`config.mk`:
```
export PLATFORM = asap7
export DESIGN_NAME = seg7_byte_decoder
export DESIGN_NICKNAME = d
export VERILOG_FILES = /design/src/rtl/seg7_byte_decoder.sv
export SDC_FILE = /design/constraint.sdc
export NUM_CORES = 1
export LEC_CHECK = 0
export ABC_AREA = 1
export BUFFER_PORTS_ARGS = -buffer_cell BUFx2_ASAP7_75t_R
export CAP_MARGIN = 40
export CELL_PAD_IN_SITES_DETAIL_PLACEMENT = 0
export CELL_PAD_IN_SITES_GLOBAL_PLACEMENT = 1
export CORE_MARGIN = 1
export CORE_UTILIZATION = 43
export CORNER = TC
export CTS_CLUSTER_DIAMETER = 15
export DETAILED_ROUTE_END_ITERATION = 10
export PLACE_DENSITY = 0.81
export REMOVE_ABC_BUFFERS = 1
export SETUP_SLACK_MARGIN = 30.0
export SYNTH_ARGS = -nofsm -noshare
export SYNTH_HDL_FRONTEND = slang
export SYNTH_SLANG_ARGS = --single-unit
export TNS_END_PERCENT = 100
```
`constraint.sdc`:
```
# times in ps, capacitances in fF
create_clock -name clock -period 250 [get_ports clock]
set_input_delay 12.5 -clock clock [delete_from_list [all_inputs] [get_ports clock]]
set_output_delay 12.5 -clock clock [all_outputs]
set_load 5 [all_outputs]
```
`src/rtl/seg7_byte_decoder.sv`:
```
// Decodes a stream of active-low 7-segment digits back to nibbles and pairs them into bytes.
// Optional macro SEG7_BLANK_AS_ZERO_EN: the all-off pattern 1111111 decodes as 0.
module seg7_byte_decoder #(
  parameter int unsigned TIMEOUT = 255,
  parameter int unsigned CNT_W   = 8
) (
  input  logic         clock,
  input  logic         reset,
  input  logic [0:6]   seg_i,
  input  logic         seg_valid_i,
  output logic [7:0]   byte_o,
  output logic         byte_valid_o,
  output logic         digit_err_o,
  output logic         timeout_o,
  output logic         busy_o
);

  localparam logic [0:0] StWaitLo = 1'b0;
  localparam logic [0:0] StWaitHi = 1'b1;

  localparam bit TimeoutEn = (TIMEOUT != 0);
  localparam logic [CNT_W-1:0] CntLast = (TIMEOUT == 0) ? '0 : CNT_W'(TIMEOUT - 1);

  logic [0:0]       state_q, state_d;
  logic [3:0]       lo_q, lo_d;
  logic [CNT_W-1:0] cnt_q, cnt_d;
  logic [7:0]       byte_q, byte_d;
  logic             byte_valid_q, byte_valid_d;
  logic             digit_err_q, digit_err_d;
  logic             timeout_q, timeout_d;

  logic [3:0] nib;
  logic       nib_ok;

  // Leftmost literal bit is seg_i[0] (segment a).
  always_comb begin
    nib    = 4'h0;
    nib_ok = 1'b1;
    case (seg_i)
      7'b0000001: nib = 4'h0;
      7'b1001111: nib = 4'h1;
      7'b0010010: nib = 4'h2;
      7'b0000110: nib = 4'h3;
      7'b1001100: nib = 4'h4;
      7'b0100100: nib = 4'h5;
      7'b0100000: nib = 4'h6;
      7'b0001111: nib = 4'h7;
      7'b0000000: nib = 4'h8;
      7'b0000100: nib = 4'h9;
      7'b0001000: nib = 4'hA;
      7'b1100000: nib = 4'hB;
      7'b0110001: nib = 4'hC;
      7'b1000010: nib = 4'hD;
      7'b0110000: nib = 4'hE;
      7'b0111000: nib = 4'hF;
`ifdef SEG7_BLANK_AS_ZERO_EN
      7'b1111111: nib = 4'h0;
`endif
      default:    nib_ok = 1'b0;
    endcase
  end

  always_comb begin
    state_d      = state_q;
    lo_d         = lo_q;
    cnt_d        = cnt_q;
    byte_d       = byte_q;
    byte_valid_d = 1'b0;
    digit_err_d  = 1'b0;
    timeout_d    = 1'b0;
    case (state_q)
      StWaitLo: begin
        if (seg_valid_i) begin
          if (nib_ok) begin
            lo_d    = nib;
            cnt_d   = '0;
            state_d = StWaitHi;
          end else begin
            digit_err_d = 1'b1;
          end
        end
      end
      StWaitHi: begin
        // A strobe on the timeout cycle takes priority over the timeout.
        if (seg_valid_i) begin
          state_d = StWaitLo;
          lo_d    = 4'h0;
          cnt_d   = '0;
          if (nib_ok) begin
            byte_d       = {nib, lo_q};
            byte_valid_d = 1'b1;
          end else begin
            digit_err_d = 1'b1;
          end
        end else if (TimeoutEn && (cnt_q == CntLast)) begin
          timeout_d = 1'b1;
          state_d   = StWaitLo;
          lo_d      = 4'h0;
          cnt_d     = '0;
        end else if (cnt_q != {CNT_W{1'b1}}) begin
          cnt_d = cnt_q + CNT_W'(1);
        end
      end
      default: state_d = StWaitLo;
    endcase
  end

  always_ff @(posedge clock or negedge reset) begin
    if (!reset) begin
      state_q      <= StWaitLo;
      lo_q         <= 4'h0;
      cnt_q        <= '0;
      byte_q       <= 8'h00;
      byte_valid_q <= 1'b0;
      digit_err_q  <= 1'b0;
      timeout_q    <= 1'b0;
    end else begin
      state_q      <= state_d;
      lo_q         <= lo_d;
      cnt_q        <= cnt_d;
      byte_q       <= byte_d;
      byte_valid_q <= byte_valid_d;
      digit_err_q  <= digit_err_d;
      timeout_q    <= timeout_d;
    end
  end

  assign byte_o       = byte_q;
  assign byte_valid_o = byte_valid_q;
  assign digit_err_o  = digit_err_q;
  assign timeout_o    = timeout_q;
  assign busy_o       = (state_q == StWaitHi);

endmodule

```
==> impl_metrics.toml, run 1 <==
[detailed_routing]
drc_errors = 0
drtPass1Iterations = 3
routedWlPerCell_um = 1.12
routed_wl_um = 385
via_count = 1749
wl_m4_um = 23
m3WireLength_um = 206
drtIter0Drc = 29
viasPerCell = 5.10
ant_nets = 0
wl_m2_um = 145

[synth]
synth-seq-cells = 24
ys_warn_count = 1
yosysSeqAreaShare = 0.327
ys_async_sr_fraction = 1.00
syn-mean-instance-area_um2 = 0.137
ys.flop_type = "DFFASRHQNx1"
synth.distinct_cells = 29
synth_area_um2 = 27.8
synthCells = 204

[floorplanning]
initial_core_util = 0.445
die_w_um = 10.0
die-area_um2 = 101
fp.dieH_um = 10.0
io_pins = 22
num_rows = 29
core_um2 = 62.6

[timing]
grt_setup_unrepaired = "yes"
relSlewSlack = 0.674
maxSlewViolCount = 0
fin_crit_ps = 242
finClkSkew_ps = 4.62
hold-worst-slack_ps = 1.51
setup_viol = 0
fmax_mhz = 4140
setup_ws_ps = 8.45
hold_viol = 0
tightest_slew_ps = 104
setup_tns_ps = 0
fin_crit_sh = 0.966

[cts]
clk_pin_slew_ps = 39
h-tree-depth = 1
clkLatencyLatePin_ps = 48
cts_max_path_buffers = 2
cts_root_buf = "BUFx2"
clock_sinks = 24
cts_made_buffers = 3
cts_tree = "done"

[placed_design]
dp_hpwl_um = 333
placed_cell_area_um2 = 33.8
placedCellCount = 331
gp_congestion = 0.531
numPortBuffers = 21
place_ws_ps = -26.5

[setup_path]
critPathSlowestCell = "DFFASRHQNx1"
crit_top_cell = "OR3x1"
worstPathMaxFanout = 7
crit_buf_inv = 1
criticalPathCategory = "register to register"
cp.arrival_ps = 277
endpoint_kind = "register"
cpPeakStageDelay_ps = 78
worstPathRequired_ps = 286
r2r_setup_slack_ps = 8
crit_family = "simple AND/OR/NAND/NOR gates"
cp-start-kind = "register"
crit_chain = "AND4x1 -> AND2x2 -> OR3x1 -> BUFx3 -> OR3x1 -> NAND2x1"

[outcome]
status = "finished, final reports clean"

[cells_and_area]
layout_common_cells = "BUFx3, BUFx2, DFFASRHQNx1, TIEHIx1"
drive_gt1_frac = 0.421
fill_cells = 388
stdcell_count = 343
antennaDiodeCount = 0
layout_commonest_cell = "BUFx3"
fin_nets = 296
post-route-util = 0.561
stdcell_area_um2 = 35.1
area_delta_synth_final_pct = 26.1

[hold_path]
hold_path_class = "input port to asynchronous set/reset pin"

[power_and_ir_drop]
powerDensity_nw_per_um2 = 9610
leakagePower_nw = 29.9
ir_drop_v = 0.00213
p_total_uw = 338

[global_routing]
grtUsageTotal = 0.0538
grt_pass1_wl_um = 724
grt_pass1_vias = 1805
overflow = 0
grt_start_max_net_pins = 25

[run]
drv_cap = 0
-- report_power, final --
group	switching (mW)	internal (mW)	total, mW
Clock	0.0331	0.0259	0.0590
Sequential	0.0135	0.113	0.126
Combinational	0.0929	0.0596	0.153
Total	0.140	0.198	0.338
-- cells by family (layout without fill, tap and decap cells) --
logic type,Yosys count,in the layout,synth area share
compound gates,18,18,0.0754
buf+inv,42,100,0.106
flops,24,24,0.327
other cells,1,24,0.00157
simple gates,119,119,0.490
-- synthesized netlist by cell type (all sizes together), types with 2 or more instances --
cell       count  area share
AND4           2      0.0073
NOR3           2       0.016
INV           34       0.061
OR3           12       0.038
AOI21          3       0.013
NAND2         32        0.12
DFFASRHQN     24        0.33
AND3           9       0.041
NOR2          40        0.16
AND2           8       0.027
NAND3         12       0.074
BUF            8       0.046
OAI21         13       0.054
OR2            2      0.0063
-- layer usage --
metal,GRT usage,share of wire,up-vias
M3,0.119,0.54,49
M6,0,0,0
M5,0.0183,0.023,0
M7,0,0,-
M4,0.0110,0.060,10
M1,-,-,762
M2,0.110,0.38,928
-- path summary, 6_finish.rpt --
path,from,endpoint,cells past startpoint
worst min register to register,lo_q[0],lo_q[0],1
max in group asynchronous,reset,byte_o[4],3
worst max register to register,cnt_q[0],cnt_q[3],6
min in group clock,seg_valid_i,digit_err_o,4
worst max-delay path,cnt_q[0],cnt_q[3],6
worst min-delay path,reset,cnt_q[2],3
-- registers in the layout, summed over array words and instances, names as in the netlist --
signal        count
busy_o            1
byte_o            8
byte_valid_o      1
cnt_q             8
digit_err_o       1
lo_q              4
timeout_o         1
-- what timing repair did --
| item | in CTS | in global routing |
|---|---|---|
| resized for setup | 7 | 3 |
| pin swaps | 2 | 6 |
| setup buffers | 2 | 2 |
| endpoints found under the setup margin | 17 | 17 |
| hold buffers | 4 | 0 |
| endpoints found under the hold margin | 26 | 0 |
-- final cells by class --
class                           count  area (µm²)  share of cell area
Multi-Input combinational cell    137        16.0               0.454
Inverter                           34        1.75              0.0498
Tie cell                           24        1.05              0.0299
Timing Repair Buffer               62        5.18               0.147
Clock buffer                        4       0.394              0.0112
Sequential cell                    24        9.10               0.259
Tap cell                           58        1.69              0.0482
-- tightest hold or removal path: cells and delay by family --
| family | cells | cell delay [ps] |
|---|---|---|
| buf+inv | 3 | 79 |
Note: power is estimated with default switching activity, not from simulation.
==> run 2: changes to the inputs <==
CORE_UTILIZATION = 51   (was 43)
PLACE_DENSITY = 0.89   (was 0.81)
clock period = 300 ps   (was 250 ps; I/O delays follow)
==> run 2 against run 1 <==
  * Sequential share of layout area rose by 2.7 points
  * Via count fell by 5.5%
  * First-iteration DRC count fell by 69%
  * Global-route usage rose by 0.70 points
  * Critical path type unchanged
  * Largest cell class unchanged
==> impl_metrics.toml, run 2 (same netlist as run 1, synthesis figures left out) <==
[detailed_routing]
viasPerCell = 5.36
wl_m2_um = 135
drtIter0Drc = 9
drc_errors = 0
ant_nets = 0
wl_m4_um = 28
drtPass1Iterations = 2
via_count = 1652
routed_wl_um = 390
routedWlPerCell_um = 1.27
m3WireLength_um = 215

[placed_design]
gp_congestion = 0.531
placedCellCount = 297
numPortBuffers = 21
dp_hpwl_um = 321
placed_cell_area_um2 = 31.0
place_ws_ps = 11.9

[hold_path]
hold_path_class = "input port to asynchronous set/reset pin"

[floorplanning]
core_um2 = 53.5
fp.dieH_um = 9.39
die-area_um2 = 88.2
initial_core_util = 0.520
die_w_um = 9.39
num_rows = 27
io_pins = 22

[cells_and_area]
post-route-util = 0.594
stdcell_count = 308
fin_nets = 265
layout_commonest_cell = "BUFx2"
stdcell_area_um2 = 31.8
layout_common_cells = "BUFx2, INVx1, NAND2x1, DFFASRHQNx1, TIEHIx1"
drive_gt1_frac = 0.335
area_delta_synth_final_pct = 14.2
antennaDiodeCount = 0

[cts]
cts_root_buf = "BUFx2"
clkLatencyLatePin_ps = 49
cts_made_buffers = 3
cts_tree = "done"
h-tree-depth = 1
cts_max_path_buffers = 2
clock_sinks = 24
clk_pin_slew_ps = 43

[timing]
hold-worst-slack_ps = 4.45
maxSlewViolCount = 0
fin_crit_ps = 258
setup_ws_ps = 42.0
fin_crit_sh = 0.860
fmax_mhz = 3880
tightest_slew_ps = 122
setup_viol = 0
setup_tns_ps = 0
grt_setup_unrepaired = "no"
finClkSkew_ps = 4.70
hold_viol = 0
relSlewSlack = 0.617

[setup_path]
crit_chain = "BUFx3 -> AND4x1 -> AND2x2 -> OR3x1 -> BUFx3 -> AOI21x1 -> OAI21x1 -> NAND2x1"
cpPeakStageDelay_ps = 74
critPathSlowestCell = "DFFASRHQNx1"
crit_top_cell = "BUFx3"
startpoint = "cnt_q[0]"
cp.arrival_ps = 291
worstPathMaxFanout = 7
r2r-start = "cnt_q[0]"
reg2regPathDepth = 8
worstPathRequired_ps = 333
crit_buf_inv = 2
cp-start-kind = "register"
endpoint_kind = "register"
crit_cells = 8
criticalPathCategory = "register to register"
crit_family = "simple AND/OR/NAND/NOR gates"

[global_routing]
grtUsageTotal = 0.0608
overflow = 0
grt_pass1_vias = 1718
grt_pass1_wl_um = 702
grt_start_max_net_pins = 25

[power_and_ir_drop]
p_total_uw = 266
powerDensity_nw_per_um2 = 8350
ir_drop_v = 0.00189
leakagePower_nw = 23.5

[run]
drv_cap = 0

[outcome]
status = "finished, final reports clean"
-- run 2: cell count changes in the layout (fill, tap and decap cells not counted), moves of 2 or more --
| cell | delta |
|---|---|
| INVx1 | +3 |
| INVx2 | -3 |
| INVx3 | +2 |
| BUFx3 | -29 |
| BUFx6f | -2 |
-- run 2: what timing repair did --
action / CTS / global route
resized for setup: 0 / 1
endpoints found under the hold margin: 26 / 0
hold buffers: 4 / 0
setup endpoints to repair: 8 / 3
setup buffers: 3 / 0
-- run 2: worst paths after layout --
kind	to	slack, ps
min in group clock	timeout_o	13
setup reg to reg	cnt_q[7]	42
hold / removal	cnt_q[1]	4
max in group asynchronous	timeout_o	267
hold reg to reg	byte_o[7]	54
setup / recovery	cnt_q[7]	42
-- run 2: cell type report --
cell class	instances	area (µm²)
tie cells	24	1.05
clock buffers	3	0.219
multi-input cells	137	15.8
repair buffers	31	2.35
fillers	308	21.7
flip-flops and latches	24	9.10
inverters	34	1.69
well taps	54	1.57
clock inverters	1	0.0729
-- run 2: routing by layer --
layer / GRT usage / vias to the layer above / share of wire
M3: 0.133 / 58 / 0.55
M7: 0 / - / 0
M5: 0.0224 / 0 / 0.028
M4: 0.0154 / 9 / 0.072
M6: 0 / 0 / 0
M2: 0.124 / 885 / 0.35
M1: - / 700 / -
-- run 2: worst register-to-register path: stages (launching register included) --
cell and delay (ps):
DFFASRHQNx1 74, BUFx3 27, AND4x1 17, AND2x2 21, OR3x1 30, BUFx3 26
AOI21x1 18, OAI21x1 14, NAND2x1 14
-- run 2: report_power, final --
| group | switching [mW] | internal (mW) | leakage [nW] |
|---|---|---|---|
| Combinational | 0.0772 | 0.0427 | 19.4 |
| Sequential | 0.0107 | 0.0937 | 3.76 |
| Clock | 0.0294 | 0.0118 | 0.281 |
==> run 3: changes to the inputs <==
BUFFER_PORTS_ARGS = unset   (was -buffer_cell BUFx2_ASAP7_75t_R)
CORE_ASPECT_RATIO = 1.5   (was unset)
CORE_UTILIZATION = 55   (was 51)
DONT_BUFFER_PORTS = 1   (was unset)
PLACE_DENSITY = 0.9   (was 0.89)
==> run 3 against run 2 <==
  * Via count decreased by 4.6%
  * Worst hold slack improved by 1.8 ps
  * Clock-buffer cell count unchanged
  * Largest power group is now sequential cells
==> impl_metrics.toml, run 3 (same netlist as run 1, synthesis figures left out) <==
[detailed_routing]
drtIter0Drc = 16
drc_errors = 0
m3WireLength_um = 209
viasPerCell = 5.31
wl_m4_um = 30
routedWlPerCell_um = 1.21
drtPass1Iterations = 2
wl_m2_um = 110
ant_nets = 0
via_count = 1576
routed_wl_um = 360

[cts]
cts_max_path_buffers = 2
h-tree-depth = 1
cts_made_buffers = 3
cts_resized = 0
clk_pin_slew_ps = 42
clkLatencyLatePin_ps = 48
cts_tree = "done"
cts_root_buf = "BUFx2"
clock_sinks = 24

[floorplanning]
die-area_um2 = 83.7
core_um2 = 48.4
die_w_um = 7.81
io_pins = 22
num_rows = 31
initial_core_util = 0.576
fp.dieH_um = 10.7

[cells_and_area]
stdcell_area_um2 = 30.6
area_delta_synth_final_pct = 10.1
fin_nets = 246
post-route-util = 0.634
layout_common_cells = "INVx1, NAND2x1, DFFASRHQNx1, TIEHIx1, NOR2x1"
antennaDiodeCount = 0
layout_commonest_cell = "INVx1"
drive_gt1_frac = 0.277

[outcome]
status = "finished, final reports clean"

[global_routing]
overflow = 0
grtUsageTotal = 0.0591
grt_pass1_wl_um = 644
grt_pass1_vias = 1618
grt_start_max_net_pins = 25

[timing]
setup_tns_ps = 0
tightest_slew_ps = 105
relSlewSlack = 0.672
maxSlewViolCount = 0
fin_crit_ps = 262
finClkSkew_ps = 4.48
fin_crit_sh = 0.873
setup_ws_ps = 38.2
fmax_mhz = 3820
hold_viol = 0
setup_viol = 0
grt_setup_unrepaired = "no"

[power_and_ir_drop]
powerDensity_nw_per_um2 = 7950
leakagePower_nw = 21.9
ir_drop_v = 0.00454

[setup_path]
crit_family = "simple AND/OR/NAND/NOR gates"
criticalPathCategory = "register to register"
crit_chain = "NOR2x1 -> AND3x1 -> AND3x1 -> INVx1 -> OAI21x1 -> INVx3 -> OAI21x1"
cp-start-kind = "register"
crit_buf_inv = 2
worstPathMaxFanout = 6
cp.arrival_ps = 295
worstPathRequired_ps = 334
cpPeakStageDelay_ps = 78
endpoint_kind = "register"
critPathSlowestCell = "DFFASRHQNx1"

[placed_design]
numPortBuffers = 0
gp_congestion = 0.507
placed_cell_area_um2 = 29.7
place_ws_ps = 29.5
dp_hpwl_um = 304

[run]
drv_cap = 0

[hold_path]
hold_path_class = "input port to asynchronous set/reset pin"
run 3: worst paths after layout:
kind | from | end | slack [ps] | cells past startpoint
min in group clock | seg_valid_i | digit_err_o | 12 | 4
max in group asynchronous | reset | cnt_q[3] | 263 | 3
worst max-delay path | cnt_q[1] | cnt_q[2] | 38 | 7
worst min-delay path | reset | lo_q[2] | 6 | 3
worst min register to register | byte_o[7] | byte_o[7] | 53 | 1
worst max register to register | cnt_q[1] | cnt_q[2] | 38 | 7
run 3: where the power goes:
part | internal [mW] | total, mW | switching, mW
clock network | 0.0118 | 0.0400 | 0.0282
logic | 0.0299 | 0.0984 | 0.0685
registers | 0.0937 | 0.105 | 0.0115
run 3: layer usage:
| metal | vias up | GRT usage | share of wire |
|---|---|---|---|
| M1 | 663 | - | - |
| M2 | 846 | 0.107 | 0.31 |
| M3 | 61 | 0.142 | 0.58 |
| M4 | 6 | 0.0158 | 0.083 |
| M5 | 0 | 0.0188 | 0.028 |
| M6 | 0 | 0 | 0 |
| M7 | - | 0 | 0 |
run 3: stage by stage:
step / total power [mW] / instances / hold slack [ps]
floorplan: 0.192 / 219 / -6.16
global placement: 0.199 / 285 / -5.67
detailed placement: 0.200 / 285 / -5.67
CTS: 0.245 / 296 / 7.04
global route: 0.254 / 297 / 8.84
finish: 0.244 / 297 / 6.24
run 3: layout make-up:
cell class	count	area, µm²
Clock buffer	3	0.219
Fill cell	261	17.7
Inverter	34	1.69
Sequential cell	24	9.10
Timing Repair Buffer	12	0.962
Clock inverter	1	0.0729
Multi-Input combinational cell	137	15.7
Tap cell	62	1.81
Tie cell	24	1.05
run 3: timing repair:
| item | CTS | global route |
|---|---|---|
| hold buffers | 6 | 0 |
| hold endpoints to repair | 31 | 0 |
| setup endpoints to repair | 1 | 5 |
| setup buffers | 1 | 1 |
run 3: tightest hold or removal path, stage by stage:
cell and delay (ps):
BUFx2 14, BUFx2 17, BUFx2 52
